$ cat src/rtl/sprite_arb_pkg.sv
// Shared types for the sprite ROM arbiter.
//   arb_state_t  : arbiter FSM states (idle / burst-locked)
//   arb_tag_t    : response-tag pipeline entry {valid, requester id}
//   CONFLICT_MAX : saturation value of the optional conflict counter
package sprite_arb_pkg;

  typedef enum logic {ARB_IDLE, ARB_LOCKED} arb_state_t;

  typedef struct packed {
    logic       vld;
    logic [2:0] id;
  } arb_tag_t;

  localparam logic [15:0] CONFLICT_MAX = 16'hFFFF;

endpackage

$ cat src/rtl/sprite_rom_arbiter_rr_pick.sv
// rr_pick: combinational rotate-priority encoder.
// Picks the lowest-index valid requester at or above rr_ptr; if none, the
// lowest-index valid requester below rr_ptr (i.e. round-robin with wrap).
// Ports:
//   valid  [NUM_REQ-1:0]  request vector
//   rr_ptr [2:0]          requester with highest priority this cycle
//   grant  [NUM_REQ-1:0]  one-hot pick (all zero when nothing is valid)
//   id     [2:0]          binary index of the pick (don't-care when grant==0)
module rr_pick #(
  parameter int unsigned NUM_REQ = 4
) (
  input  logic [NUM_REQ-1:0] valid,
  input  logic [2:0]         rr_ptr,
  output logic [NUM_REQ-1:0] grant,
  output logic [2:0]         id
);

  logic       found_hi, found_lo;
  logic [2:0] hi_id, lo_id;

  // Two priority searches instead of a rotate: the "at or above pointer"
  // region wins over the wrapped "below pointer" region.
  always_comb begin
    found_hi = 1'b0;
    found_lo = 1'b0;
    hi_id    = '0;
    lo_id    = '0;
    for (int unsigned i = 0; i < NUM_REQ; i++) begin
      if (valid[i] && !found_hi && (3'(i) >= rr_ptr)) begin
        found_hi = 1'b1;
        hi_id    = 3'(i);
      end
      if (valid[i] && !found_lo && (3'(i) < rr_ptr)) begin
        found_lo = 1'b1;
        lo_id    = 3'(i);
      end
    end
    id    = found_hi ? hi_id : lo_id;
    grant = '0;
    for (int unsigned i = 0; i < NUM_REQ; i++) begin
      grant[i] = (found_hi || found_lo) && (id == 3'(i));
    end
  end

endmodule

$ cat src/rtl/sprite_rom_arbiter.sv
// sprite_rom_arbiter: shares one synchronous sprite ROM read port between
// NUM_REQ pixel requesters using round-robin arbitration with burst locking,
// and routes ROM data back to the requester by tag after ROM_LAT cycles.
// Optional feature macro: SPRITE_ARB_STATS_EN (adds conflict_cnt).
// Ports:
//   vga_clk      clock for all logic
//   reset        synchronous, active-high
//   req_valid    per-requester read request
//   req_addr     packed addresses, requester i uses slice i
//   req_last     final beat of a burst
//   req_ready    one-hot grant (beat accepted when valid && ready)
//   rom_addr     ROM address, holds last value when nothing is granted
//   rom_q        ROM data, ROM_LAT cycles after rom_addr
//   rsp_valid    one-hot owner of rsp_data
//   rsp_data     registered ROM data
//   conflict_cnt saturating contention counter (SPRITE_ARB_STATS_EN only)
module sprite_rom_arbiter
  import sprite_arb_pkg::*;
#(
  parameter int unsigned NUM_REQ = 4,
  parameter int unsigned ADDR_W  = 10,
  parameter int unsigned DATA_W  = 4,
  parameter int unsigned ROM_LAT = 1
) (
  input  logic                      vga_clk,
  input  logic                      reset,
  input  logic [NUM_REQ-1:0]        req_valid,
  input  logic [NUM_REQ*ADDR_W-1:0] req_addr,
  input  logic [NUM_REQ-1:0]        req_last,
  output logic [NUM_REQ-1:0]        req_ready,
  output logic [ADDR_W-1:0]         rom_addr,
  input  logic [DATA_W-1:0]         rom_q,
  output logic [NUM_REQ-1:0]        rsp_valid,
  output logic [DATA_W-1:0]         rsp_data
`ifdef SPRITE_ARB_STATS_EN
  ,
  output logic [15:0]               conflict_cnt
`endif
);

  arb_state_t           state_q, state_d;
  logic [2:0]           rr_ptr_q, rr_ptr_d;
  logic [2:0]           lock_id_q, lock_id_d;
  logic [NUM_REQ-1:0]   pick_grant, lock_mask, grant;
  logic [2:0]           pick_id, acc_id;
  logic                 accept, acc_last;
  logic [ADDR_W-1:0]    addr_hold_q, sel_addr;
  arb_tag_t             tag_q [0:ROM_LAT];

  rr_pick #(.NUM_REQ(NUM_REQ)) u_pick (
    .valid  (req_valid),
    .rr_ptr (rr_ptr_q),
    .grant  (pick_grant),
    .id     (pick_id)
  );

  always_comb begin
    lock_mask = '0;
    for (int unsigned i = 0; i < NUM_REQ; i++) begin
      lock_mask[i] = (lock_id_q == 3'(i));
    end
  end

  // Next-state / grant logic
  always_comb begin
    state_d   = state_q;
    rr_ptr_d  = rr_ptr_q;
    lock_id_d = lock_id_q;
    grant     = '0;
    acc_id    = lock_id_q;
    unique case (state_q)
      ARB_IDLE: begin
        grant  = pick_grant;
        acc_id = pick_id;
      end
      ARB_LOCKED: begin
        // Owner may stall mid-burst; the lock is kept and nobody else goes.
        grant = lock_mask & req_valid;
      end
    endcase
    accept   = |grant;
    acc_last = |(grant & req_last);
    if (accept) begin
      if (acc_last) begin
        state_d  = ARB_IDLE;
        rr_ptr_d = (acc_id == 3'(NUM_REQ - 1)) ? 3'd0 : acc_id + 3'd1;
      end else begin
        state_d   = ARB_LOCKED;
        lock_id_d = acc_id;
      end
    end
  end

  always_comb begin
    sel_addr = addr_hold_q;
    for (int unsigned i = 0; i < NUM_REQ; i++) begin
      if (grant[i]) sel_addr = req_addr[i*ADDR_W +: ADDR_W];
    end
  end

  assign req_ready = grant;
  assign rom_addr  = sel_addr;

  always_ff @(posedge vga_clk) begin
    if (reset) begin
      state_q     <= ARB_IDLE;
      rr_ptr_q    <= '0;
      lock_id_q   <= '0;
      addr_hold_q <= '0;
      rsp_data    <= '0;
      for (int unsigned k = 0; k <= ROM_LAT; k++) begin
        tag_q[k] <= '0;
      end
    end else begin
      state_q     <= state_d;
      rr_ptr_q    <= rr_ptr_d;
      lock_id_q   <= lock_id_d;
      addr_hold_q <= sel_addr;
      tag_q[0]    <= '{vld: accept, id: acc_id};
      for (int unsigned k = 1; k <= ROM_LAT; k++) begin
        tag_q[k] <= tag_q[k-1];
      end
      // Stage ROM_LAT-1 lines up with rom_q for the same beat.
      if (tag_q[ROM_LAT-1].vld) rsp_data <= rom_q;
    end
  end

  always_comb begin
    rsp_valid = '0;
    for (int unsigned i = 0; i < NUM_REQ; i++) begin
      rsp_valid[i] = tag_q[ROM_LAT].vld && (tag_q[ROM_LAT].id == 3'(i));
    end
  end

`ifdef SPRITE_ARB_STATS_EN
  localparam logic [NUM_REQ-1:0] ONE = NUM_REQ'(1);
  logic multi_req, lock_block;

  // v & (v-1) is non-zero exactly when more than one bit is set.
  assign multi_req  = |(req_valid & (req_valid - ONE));
  assign lock_block = (state_q == ARB_LOCKED) && |(req_valid & ~lock_mask);

  always_ff @(posedge vga_clk) begin
    if (reset) begin
      conflict_cnt <= '0;
    end else if ((multi_req || lock_block) && (conflict_cnt != CONFLICT_MAX)) begin
      conflict_cnt <= conflict_cnt + 16'd1;
    end
  end
`endif

endmodule

$ cat config.mk
export PLATFORM = asap7
export DESIGN_NAME = sprite_rom_arbiter
export DESIGN_NICKNAME = d
export VERILOG_FILES = /design/src/rtl/sprite_arb_pkg.sv /design/src/rtl/sprite_rom_arbiter_rr_pick.sv /design/src/rtl/sprite_rom_arbiter.sv
export SDC_FILE = /design/constraint.sdc
export NUM_CORES = 1
export LEC_CHECK = 0
export BUFFER_PORTS_ARGS = -buffer_cell BUFx2_ASAP7_75t_R
export CAP_MARGIN = 15
export CELL_PAD_IN_SITES_DETAIL_PLACEMENT = 0
export CELL_PAD_IN_SITES_GLOBAL_PLACEMENT = 1
export CORE_MARGIN = 2
export CORE_UTILIZATION = 38
export CORNER = WC
export CTS_BUF_LIST = BUFx16f_ASAP7_75t_R
export DETAILED_ROUTE_END_ITERATION = 8
export PLACE_DENSITY = 0.85
export SYNTH_ARGS = -nofsm -noshare
export SYNTH_HDL_FRONTEND = slang
export SYNTH_SLANG_ARGS = --single-unit
$ cat constraint.sdc
# times in ps, capacitances in fF
create_clock -name vga_clk -period 830 [get_ports vga_clk]
set_clock_uncertainty 5 [all_clocks]
set_input_delay 166 -clock vga_clk [delete_from_list [all_inputs] [get_ports vga_clk]]
set_output_delay 166 -clock vga_clk [all_outputs]
set_load 1 [all_outputs]
==> results of run 1 <==
[Yosys cell counts]
| library cell | n |
|---|---|
| BUFx6f_ASAP7_75t_R | 1 |
| AND3x1_ASAP7_75t_R | 7 |
| NAND3x1_ASAP7_75t_R | 1 |
| OR3x1_ASAP7_75t_R | 14 |
| AND2x2_ASAP7_75t_R | 7 |
| OR5x1_ASAP7_75t_R | 2 |
| AOI211x1_ASAP7_75t_R | 2 |
| OA21x2_ASAP7_75t_R | 26 |
| DFFHQNx1_ASAP7_75t_R | 29 |
| OR4x1_ASAP7_75t_R | 1 |
| AO221x1_ASAP7_75t_R | 1 |
| AO22x1_ASAP7_75t_R | 10 |
| NAND2x1_ASAP7_75t_R | 7 |
| OR2x2_ASAP7_75t_R | 10 |
| BUFx3_ASAP7_75t_R | 2 |
| AO31x2_ASAP7_75t_R | 1 |
| NOR3x1_ASAP7_75t_R | 1 |
| OAI21x1_ASAP7_75t_R | 4 |
| NOR2x1_ASAP7_75t_R | 13 |
| INVx1_ASAP7_75t_R | 33 |
| AO211x2_ASAP7_75t_R | 1 |
| BUFx2_ASAP7_75t_R | 14 |
| AND4x1_ASAP7_75t_R | 1 |
| OA211x2_ASAP7_75t_R | 20 |
| AOI21x1_ASAP7_75t_R | 3 |
| AOI22x1_ASAP7_75t_R | 1 |
| AO21x1_ASAP7_75t_R | 4 |
| AND5x1_ASAP7_75t_R | 2 |
| AO32x1_ASAP7_75t_R | 1 |
| AO21x2_ASAP7_75t_R | 2 |
[kinds of logic after synthesis]
| group | count (synthesis) | synth area share [%] |
|---|---|---|
| compound gates | 76 | 33.9 |
| simple gates | 66 | 23.1 |
| buf+inv | 50 | 10.6 |
| flops | 29 | 32.3 |
[state kept, by name (all words and copies together), names as in the netlist]
name and flops:
addr_hold_q 10, rsp_data 4, rr_ptr_q 3, state_q 1, tag_q 8, lock_id_q 3
[placed cells by master, fill, tap and decap left out, drive strengths merged]
cell type	netlist	routed
AO32	1	1
OR4	1	1
AO221	1	1
OR5	2	2
AND2	7	7
NAND3	1	1
INV	33	33
OA211	20	20
AOI21	3	3
NOR2	13	13
AND5	2	2
NOR3	1	1
OA21	26	26
AND3	7	7
BUF	17	88
OR3	14	14
AO211	1	1
AO21	6	6
NAND2	7	7
AND4	1	1
AO31	1	1
AO22	10	10
AOI211	2	2
OR2	10	10
DFFHQN	29	29
AOI22	1	1
OAI21	4	4
[per-stage QoR]
stage / std cells / power (mW) / hold slack (ps) / instance area (um^2)
6_report: 352 / 0.269 / 65.6 / 35.0
4_1_cts: 352 / 0.271 / 66.5 / 35.0
2_1_floorplan: 221 / 0.177 / 66.7 / 26.2
5_1_grt: 352 / 0.280 / 66.2 / 35.0
3_3_place_gp: 344 / 0.203 / 67.4 / 32.5
3_5_place_dp: 344 / 0.203 / 67.4 / 32.5
[layout make-up]
cell class	instances	area, um^2	area share, %
multi-input cells	142	15.0	42.7
flip-flops and latches	29	8.46	24.1
repair buffers	80	5.85	16.7
clock buffers	8	2.57	7.33
well taps	60	1.75	5.00
inverters	33	1.44	4.12
[critical path, cell delays in order]
cell and delay [ps]:
BUFx2_ASAP7_75t_R 31, OA211x2_ASAP7_75t_R 65, AO21x2_ASAP7_75t_R 51, OA21x2_ASAP7_75t_R 44, NAND2x1_ASAP7_75t_R 34, AND3x1_ASAP7_75t_R 94
OA21x2_ASAP7_75t_R 51, OA211x2_ASAP7_75t_R 42, OR2x2_ASAP7_75t_R 29, BUFx2_ASAP7_75t_R 27
[routing by layer]
layer | global-route usage [%] | vias up | share of wire [%]
M7 | 0 | - | 0
M6 | 0 | 0 | 0
M5 | 3.71 | 0 | 13
M4 | 2.27 | 62 | 9.6
M3 | 9.08 | 142 | 40
M2 | 10.5 | 1115 | 37
M1 | - | 906 | -
[power breakdown]
part,switching [mW],internal [mW]
Clock,0.0162,0.0516
Combinational,0.0588,0.0810
Sequential,0.00794,0.0528
[worst min-delay path by stage]
stage / cells after the start / startpoint / endpoint / slack (ps)
2_1_floorplan: 1 / tag_q[0][0]$_SDFF_PP0_ / tag_q[0][4]$_SDFF_PP0_ / 67
3_3_place_gp: 1 / tag_q[0][2]$_SDFF_PP0_ / tag_q[0][6]$_SDFF_PP0_ / 67
3_5_place_dp: 1 / tag_q[0][2]$_SDFF_PP0_ / tag_q[0][6]$_SDFF_PP0_ / 67
4_1_cts: 1 / tag_q[0][1]$_SDFF_PP0_ / tag_q[0][5]$_SDFF_PP0_ / 66
5_1_grt: 1 / tag_q[0][1]$_SDFF_PP0_ / tag_q[0][5]$_SDFF_PP0_ / 66
6_report: 1 / tag_q[0][0]$_SDFF_PP0_ / tag_q[0][4]$_SDFF_PP0_ / 66
==> results.tsv, run 1 <==
stage	metric	value	unit
timing	final total negative setup slack	0	ps
power	worst IR drop on VDD	1.79	mV
logic_synthesis	total of flip-flops plus latches after synthesis	29	
placed_design	RePlAce Congestion	0.566	
critical_path	peak fanout along the critical path	11	
critical_path	crit path from	req_valid[2]	
logic_synthesis	sequential area share after synthesis	32.3	%
logic_synthesis	cell accounting for the most synthesized area	DFFHQNx1_ASAP7_75t_R	
floorplanning	core outline area	66.5	um^2
clock_tree	CTS tree	built	
timing	setup repair after global routing missed its margin	no	
timing	Worst Max-Slew Pin Slew	185	ps
floorplanning	die outline area	151	um^2
critical_path	worst reg-to-reg path cell count	9	
global_routing	Total Routing Usage GR	5.16	%
floorplanning	initial standard-cell utilization of the core	39.4	%
critical_path	setup slack, reg-to-reg	232	ps
clock_tree	level count of the clock H-tree	2	
critical_path	crit path launch type	input pin	
critical_path	startpoint-to-endpoint class of the critical path	input pin to output port	
timing	final worst path period need	806	ps
floorplanning	die height	12.3	um
timing	post-layout worst setup margin	24.2	ps
timing	Final setup viols	0	
route	number of iterations in the first detailed-routing pass	2	
worst_hold_path	class of the tightest hold or removal check	flop to flop	
route	sum of M4 wire segment lengths after detailed routing	63	um
timing	Final Hold Fails	0	
power	power per unit of standard cell area	7670	nW/um^2
route	vias after detailed routing	2225	
logic_synthesis	Netlist Area Pre-Place	26.2	um^2
clock_tree	Post-CTS Setup Inserts	0	
clock_tree	Clock Path Buffers	2	
route	DRT iter0 DRCs	65	
clock_tree	number of clock buffers inserted by TritonCTS	5	
placed_design	estimated wirelength of the detail-placed design	530	um
route	Routed M2 length	241	um
global_routing	largest net degree at the start of global routing	19	
critical_path	RR Startpoint	rr_ptr_q[2]$_SDFFE_PP0P_	
logic_synthesis	Synth Warn #	1	
global_routing	total overflow reported by the global router	0	
global_routing	wire length of the first global-routing pass	999	um
finish	number of fillers in the final layout	356	
timing	Final period util	97.1	%
route	mean number of vias per cell	6.32	
route	routed wire length on M3	264	um
logic_synthesis	synthesized instance count	221	
critical_path	Critical Path Sink	rom_addr[1]	
logic_synthesis	mean post-synth cell area	0.119	um^2
clock_tree	Clock Latency Late Sink	55	ps
clock_tree	CTS Root Cell	BUFx16f_ASAP7_75t_R	
critical_path	reg-to-reg endpoint	lock_id_q[0]$_SDFFE_PP0P_	
power	leakage power figure	419	nW
logic_synthesis	Yosys cell types	30	
logic_synthesis	synthesized netlist net count	275	
finish	share of layout cells above drive strength 1	53.1	%
run	max capacitance violation total	0	
critical_path	required time at the worst-slack endpoint	659	ps
clock_tree	CTS clk-pin slew, worst paths	14	ps
floorplanning	top-level port count	76	
status	outcome	finished clean	
global_routing	via count of the first global-routing pass	2055	
timing	final-report max-slew violation count	0	
route	Detail Route Antenna Nets	0	
clock_tree	CTS Hold Bufs	0	
logic_synthesis	area share of the largest cell type after synthesis	32.3	%
timing	Relative slew margins	42.2	%
finish	growth of design area from synthesis to finish	33.7	%
placed_design	number of buffers added on ports	75	
timing	f_max	1240	MHz
route	total length of routed wires	653	um
finish	count of inserted antenna diode cells	0	
floorplanning	Row Count	30	
finish	Post-Route Utilization	52.7	%
clock_tree	Sinks on Clock Net	29	
clock_tree	count of instances resized after the clock tree is built	0	
route	DRC viols	0	
placed_design	Worst Setup Slack post-DPL	27.3	ps
floorplanning	width of the die	12.3	um
logic_synthesis	most area-consuming cells after synthesis	DFFHQNx1_ASAP7_75t_R, OA21x2_ASAP7_75t_R, OA211x2_ASAP7_75t_R	
finish	number of nets in the layout	345	
critical_path	Critical Path AT	635	ps
critical_path	crit path capture type	output port	
route	wire length per cell after detailed routing	1.86	um
Note: power is estimated with default switching activity, not from simulation.
==> run 2: changes to the inputs <==
--- a/config.mk
+++ b/config.mk
@@ -14,7 +14,8 @@
 export CORNER = WC
 export CTS_BUF_LIST = BUFx16f_ASAP7_75t_R
 export DETAILED_ROUTE_END_ITERATION = 8
-export PLACE_DENSITY = 0.85
+export PLACE_DENSITY = 0.79
+export SKIP_CTS_REPAIR_TIMING = 1
 export SYNTH_ARGS = -nofsm -noshare
 export SYNTH_HDL_FRONTEND = slang
 export SYNTH_SLANG_ARGS = --single-unit
==> run 2 against run 1 <==
Flip-flop and latch count unchanged. First-iteration DRC count up 35%. Cell count unchanged. Clock power down 20%. Sequential share of layout area up 0.37 points. Sequential power up 1%. Critical path depth up 1. Maximum frequency about the same. Combinational power about the same. Register-to-register slack worse by 4 ps. Largest cell class unchanged. Wire length up 0.92%. Critical endpoint is now rom_addr[9]. Die area unchanged.
==> results.tsv, run 2 (synthesized netlist as in run 1, its figures left out) <==
stage	metric	value	unit
finish	number of flip-flops under the largest register name	10	
route	total length of routed wires	659	um
route	Detail Route Antenna Nets	0	
placed_design	Worst Setup Slack post-DPL	25.2	ps
finish	share of layout cells above drive strength 1	53.1	%
finish	largest register by flop count	addr_hold_q	
floorplanning	initial standard-cell utilization of the core	39.4	%
clock_tree	level count of the clock H-tree	2	
route	wire length per cell after detailed routing	1.87	um
route	DRC viols	0	
floorplanning	die outline area	151	um^2
clock_tree	CTS tree	built	
timing	final-report max-slew violation count	0	
power	worst IR drop on VDD	2.77	mV
power	part of the power in registers	24.1	%
clock_tree	Clock Path Buffers	2	
route	number of iterations in the first detailed-routing pass	3	
global_routing	total overflow reported by the global router	0	
power	leakage power figure	406	nW
placed_design	RePlAce Congestion	0.551	
critical_path	Critical Path AT	634	ps
timing	setup repair after global routing missed its margin	no	
global_routing	largest net degree at the start of global routing	19	
global_routing	Total Routing Usage GR	5.18	%
critical_path	crit path launch type	input pin	
critical_path	crit path capture type	output port	
worst_hold_path	class of the tightest hold or removal check	flop to flop	
timing	final worst path period need	805	ps
floorplanning	die height	12.3	um
critical_path	highest-delay cell along the critical path	OA211x2_ASAP7_75t_R	
floorplanning	width of the die	12.3	um
timing	final total negative setup slack	0	ps
power	clock network power share	21.3	%
route	vias after detailed routing	2214	
global_routing	via count of the first global-routing pass	2055	
timing	Worst Max-Slew Pin Slew	187	ps
timing	post-layout worst setup margin	24.7	ps
power	switching share of power	32.1	%
floorplanning	core outline area	66.5	um^2
placed_design	number of buffers added on ports	75	
clock_tree	CTS Root Cell	BUFx16f_ASAP7_75t_R	
power	combinational share of power	54.6	%
power	internal portion of total power	173	uW
finish	number of nets in the layout	345	
clock_tree	Clock Latency Late Sink	54	ps
power	power per unit of standard cell area	7420	nW/um^2
critical_path	startpoint-to-endpoint class of the critical path	input pin to output port	
clock_tree	CTS clk-pin slew, worst paths	14	ps
timing	Final setup viols	0	
status	outcome	finished clean	
finish	count of inserted antenna diode cells	0	
timing	Final period util	97.0	%
timing	Relative slew margins	41.5	%
critical_path	required time at the worst-slack endpoint	659	ps
power	Switch Pwr	82.2	uW
finish	largest registers ranked by flip-flop count	addr_hold_q x10, tag_q x8, rsp_data x4	
route	DRT iter0 DRCs	88	
floorplanning	top-level port count	76	
finish	most used cells in the layout excluding fill and tap cells	BUFx2_ASAP7_75t_R, INVx1_ASAP7_75t_R, DFFHQNx1_ASAP7_75t_R	
clock_tree	Sinks on Clock Net	29	
timing	Final Hold Fails	0	
finish	growth of design area from synthesis to finish	31.7	%
critical_path	peak fanout along the critical path	11	
floorplanning	Row Count	30	
placed_design	estimated wirelength of the detail-placed design	530	um
clock_tree	number of clock buffers inserted by TritonCTS	5	
critical_path	largest stage delay on the critical path	65	ps
critical_path	critical path, cell by cell	BUFx2 -> OA211x2 -> AO21x2 -> OA21x2 -> AO211x2 -> AND2x2 -> BUFx3 -> OA21x2 -> OA211x2 -> OR2x2 -> BUFx2	
run	max capacitance violation total	0	
route	mean number of vias per cell	6.29	
finish	most common cell after layout, fill and taps aside	BUFx2_ASAP7_75t_R	
timing	f_max	1240	MHz
global_routing	wire length of the first global-routing pass	1010	um
-- run 2: changes by cell type in the layout (fill, tap and decap cells not counted), sizes merged --
cell  previous run  this run
BUF             88        86
INV             33        35
-- run 2: layout make-up --
cell class                      count  area (um^2)
Fill cell                         368         32.0
Multi-Input combinational cell    142         15.0
Sequential cell                    29         8.46
Timing Repair Buffer               80         5.85
Clock buffer                        6         1.92
Tap cell                           60         1.75
Inverter                           33         1.44
Clock inverter                      2        0.117
-- run 2: critical path: cells and delay by family --
family	cells	cell delay [ps]
AOI/OAI and AO/OA	6	295
buffers and inverters	3	103
and+or+nand+nor	2	68
-- run 2: stage by stage --
stage	instance area [um^2]	total power [mW]	utilization, %	hold WS (ps)	cells
4_1_cts	34.5	0.258	51.9	67.4	352
3_3_place_gp	32.5	0.203	48.8	67.3	344
3_5_place_dp	32.5	0.203	48.8	67.2	344
5_1_grt	34.5	0.266	51.9	70.1	352
6_report	34.5	0.256	51.9	67.5	352
2_1_floorplan	26.2	0.177	-	66.7	221
-- run 2: worst paths after layout --
kind / slack (ps) / cells past startpoint / endpoint / startpoint
max: 25 / 11 / rom_addr[9] / req_valid[2]
min: 68 / 1 / tag_q[0][5]$_SDFF_PP0_ / tag_q[0][1]$_SDFF_PP0_
max reg2reg: 228 / 9 / lock_id_q[0]$_SDFFE_PP0P_ / rr_ptr_q[2]$_SDFFE_PP0P_
min reg2reg: 68 / 1 / tag_q[0][5]$_SDFF_PP0_ / tag_q[0][1]$_SDFF_PP0_
-- run 2: per-layer routing --
metal	vias up	track usage (%)	wire, um
M4	59	1.98	58
M1	906	-	-
M2	1118	10.8	238
M7	-	0	0
M5	0	4.42	98
M3	131	8.55	263
M6	0	0	0
-- run 2: power groups by stage --
stage | combinational, mW | sequential (mW) | clock [mW]
final | 0.140 | 0.0616 | 0.0546
after global routing | 0.148 | 0.0624 | 0.0560
after CTS | 0.141 | 0.0616 | 0.0547
after detailed placement | 0.141 | 0.0623 | 0
after global placement | 0.141 | 0.0625 | 0
after floorplan | 0.118 | 0.0591 | 0
==> run 3: changes to the inputs <==
--- a/config.mk
+++ b/config.mk
@@ -10,12 +10,15 @@
 export CELL_PAD_IN_SITES_DETAIL_PLACEMENT = 0
 export CELL_PAD_IN_SITES_GLOBAL_PLACEMENT = 1
 export CORE_MARGIN = 2
-export CORE_UTILIZATION = 38
+export CORE_UTILIZATION = 40
 export CORNER = WC
 export CTS_BUF_LIST = BUFx16f_ASAP7_75t_R
+export CTS_CLUSTER_DIAMETER = 8
 export DETAILED_ROUTE_END_ITERATION = 8
 export PLACE_DENSITY = 0.79
 export SKIP_CTS_REPAIR_TIMING = 1
 export SYNTH_ARGS = -nofsm -noshare
 export SYNTH_HDL_FRONTEND = slang
+export SYNTH_HIERARCHICAL = 1
+export SYNTH_MINIMUM_KEEP_SIZE = 0
 export SYNTH_SLANG_ARGS = --single-unit
==> run 3 against run 2 <==
Clock power is 12% lower. Sequential power grew 3%. Synthesized cell count up 8.1%. Cell count is 8.8% higher. Sequential share of layout area shrank 2.8 points. Cell area rose by 13%. Register-to-register slack lost 36 ps. Wire length increased by 5.6%. Total power increased by 14%. Critical endpoint is now rom_addr[8]. Largest power group unchanged.
==> results.tsv, run 3 <==
stage	metric	value	unit
status	outcome	finished clean	
finish	number of nets in the layout	372	
logic_synthesis	sequential area share after synthesis	27.3	%
finish	most common cell after layout, fill and taps aside	BUFx2_ASAP7_75t_R	
finish	share of layout cells above drive strength 1	53.6	%
clock_tree	CTS Root Cell	BUFx16f_ASAP7_75t_R	
logic_synthesis	top cells by count, synth	INVx1_ASAP7_75t_R, DFFHQNx1_ASAP7_75t_R, NAND2x1_ASAP7_75t_R	
floorplanning	width of the die	12.8	um
clock_tree	Clock Latency Late Sink	54	ps
critical_path	crit path capture type	output port	
logic_synthesis	Yosys cell types	41	
power	power per unit of standard cell area	7460	nW/um^2
critical_path	required time at the worst-slack endpoint	659	ps
timing	Final setup viols	0	
finish	largest registers ranked by flip-flop count	addr_hold_q x10, tag_q x8, rsp_data x4	
power	combinational share of power	61.6	%
global_routing	wire length of the first global-routing pass	1110	um
logic_synthesis	most common cell in the synthesized netlist	INVx1_ASAP7_75t_R	
route	total length of routed wires	696	um
route	number of iterations in the first detailed-routing pass	4	
floorplanning	die height	12.8	um
clock_tree	Sinks on Clock Net	29	
power	clock network power share	16.6	%
clock_tree	Clock Path Buffers	2	
floorplanning	die outline area	164	um^2
power	switching share of power	36.1	%
critical_path	startpoint-to-endpoint class of the critical path	input pin to output port	
clock_tree	number of clock buffers inserted by TritonCTS	5	
route	DRT iter0 DRCs	50	
power	part of the power in registers	21.8	%
timing	Worst Max-Slew Pin Slew	255	ps
critical_path	peak fanout along the critical path	10	
finish	largest register by flop count	addr_hold_q	
floorplanning	Row Count	32	
critical_path	crit path launch type	input pin	
placed_design	estimated wirelength of the detail-placed design	580	um
clock_tree	level count of the clock H-tree	2	
placed_design	number of buffers added on ports	75	
timing	Final period util	98.0	%
floorplanning	initial standard-cell utilization of the core	41.0	%
logic_synthesis	synthesized instance count	239	
route	DRC viols	0	
timing	WHS	65.2	ps
global_routing	via count of the first global-routing pass	2316	
placed_design	RePlAce Congestion	0.549	
route	vias after detailed routing	2440	
logic_synthesis	FFs w/ async S/R, synth	0	%
critical_path	Critical Path AT	643	ps
route	wire length per cell after detailed routing	1.82	um
power	internal portion of total power	185	uW
global_routing	Total Routing Usage GR	5.20	%
floorplanning	core outline area	75.6	um^2
timing	final total negative setup slack	0	ps
timing	Final Hold Fails	0	
power	leakage power figure	474	nW
logic_synthesis	cell accounting for the most synthesized area	DFFHQNx1_ASAP7_75t_R	
finish	growth of design area from synthesis to finish	25.9	%
finish	number of fillers in the final layout	423	
logic_synthesis	most used flip-flop cell after synthesis	DFFHQNx1_ASAP7_75t_R	
timing	f_max	1230	MHz
run	max capacitance violation total	0	
timing	final-report max-slew violation count	0	
floorplanning	top-level port count	76	
logic_synthesis	most area-consuming cells after synthesis	DFFHQNx1_ASAP7_75t_R, OA211x2_ASAP7_75t_R, BUFx6f_ASAP7_75t_R	
timing	setup repair after global routing missed its margin	no	
timing	final worst path period need	814	ps
logic_synthesis	mean post-synth cell area	0.130	um^2
power	worst IR drop on VDD	2.06	mV
clock_tree	CTS clk-pin slew, worst paths	14	ps
finish	count of inserted antenna diode cells	0	
finish	most used cells in the layout excluding fill and tap cells	BUFx2_ASAP7_75t_R, INVx1_ASAP7_75t_R, DFFHQNx1_ASAP7_75t_R	
logic_synthesis	area share of the largest cell type after synthesis	27.3	%
clock_tree	CTS tree	built	
logic_synthesis	synthesized netlist net count	293	
power	Switch Pwr	105	uW
global_routing	total overflow reported by the global router	0	
route	mean number of vias per cell	6.37	
timing	Relative slew margins	20.2	%
route	Detail Route Antenna Nets	0	
global_routing	largest net degree at the start of global routing	20	
logic_synthesis	Netlist Area Pre-Place	31.0	um^2
finish	number of flip-flops under the largest register name	10	
logic_synthesis	Synth Warn #	33	
logic_synthesis	total of flip-flops plus latches after synthesis	29	
worst_hold_path	class of the tightest hold or removal check	flop to flop	
-- run 3: cell types whose count changed after synthesis, moves of 10 or more --
| cell | previous run | this run |
|---|---|---|
| OA21x2_ASAP7_75t_R | 26 | 7 |
| BUFx6f_ASAP7_75t_R | 1 | 13 |
| NAND2x1_ASAP7_75t_R | 7 | 18 |
| OR2x2_ASAP7_75t_R | 10 | 0 |
| AND2x4_ASAP7_75t_R | 0 | 11 |
| OR3x1_ASAP7_75t_R | 14 | 4 |
-- run 3: metal layers --
layer,vias up,global-route usage [%],wire length [um]
M6,0,0,0
M2,1258,9.37,225
M4,54,3.00,83
M1,974,-,-
M5,0,2.80,62
M7,-,0,0
M3,154,10.3,324
-- run 3: layout make-up --
type | instances | area [um^2] | area share, %
clock buffers | 5 | 1.60 | 4.11
clock inverters | 3 | 0.175 | 0.449
inverters | 35 | 1.95 | 5.01
multi-input cells | 146 | 17.2 | 44.2
flip-flops and latches | 29 | 8.46 | 21.7
well taps | 64 | 1.87 | 4.79
tie cells | 1 | 0.0437 | 0.112
repair buffers | 100 | 7.67 | 19.7
-- run 3: power groups by stage --
stage | sequential (mW) | combinational (mW) | clock (mW)
after global placement | 0.0640 | 0.180 | 0
after floorplan | 0.0601 | 0.172 | 0
after CTS | 0.0633 | 0.181 | 0.0484
after detailed placement | 0.0639 | 0.180 | 0
final | 0.0634 | 0.179 | 0.0482
after global routing | 0.0642 | 0.189 | 0.0498
-- run 3: cell families (layout without fill, tap and decap cells) --
logic type / Yosys count / count (layout) / share of synthesized area [%]
simple gates: 76 / 76 / 26.3
compound gates: 69 / 69 / 28.8
buf+inv: 63 / 143 / 17.0
flops: 29 / 29 / 27.3
other cells: 1 / 1 / 0.141
xor+xnor: 1 / 1 / 0.518
-- run 3: path summary, 6_finish.rpt --
check,cells after the start,start,to,slack [ps]
hold / removal,1,tag_q[0][1]$_SDFF_PP0_,tag_q[0][5]$_SDFF_PP0_,65
setup / recovery,14,req_valid[0],rom_addr[8],16
setup reg to reg,14,rr_ptr_q[2]$_SDFFE_PP0P_,lock_id_q[0]$_SDFFE_PP0P_,192
hold reg to reg,1,tag_q[0][1]$_SDFF_PP0_,tag_q[0][5]$_SDFF_PP0_,65
-- run 3: through the flow --
step,worst slack (ps),utilization (%),cell area (um^2),instances,power [mW]
2_1_floorplan,58.4,-,31.0,239,0.232
3_3_place_gp,16.1,49.2,37.2,375,0.244
3_5_place_dp,10.9,49.2,37.2,375,0.244
4_1_cts,0.558,51.5,38.9,383,0.292
5_1_grt,1.04,51.6,39.0,383,0.303
6_report,16.4,51.6,39.0,383,0.291
-- run 3: worst max-delay path: stages --
cell	delay [ps]
BUFx2_ASAP7_75t_R	31
INVx1_ASAP7_75t_R	20
OA211x2_ASAP7_75t_R	49
AO21x1_ASAP7_75t_R	34
AO21x2_ASAP7_75t_R	49
BUFx6f_ASAP7_75t_R	35
AND2x4_ASAP7_75t_R	29
AND2x2_ASAP7_75t_R	33
OR3x1_ASAP7_75t_R	49
BUFx6f_ASAP7_75t_R	36
AOI21x1_ASAP7_75t_R	21
OA21x2_ASAP7_75t_R	36
OR3x1_ASAP7_75t_R	23
BUFx2_ASAP7_75t_R	27
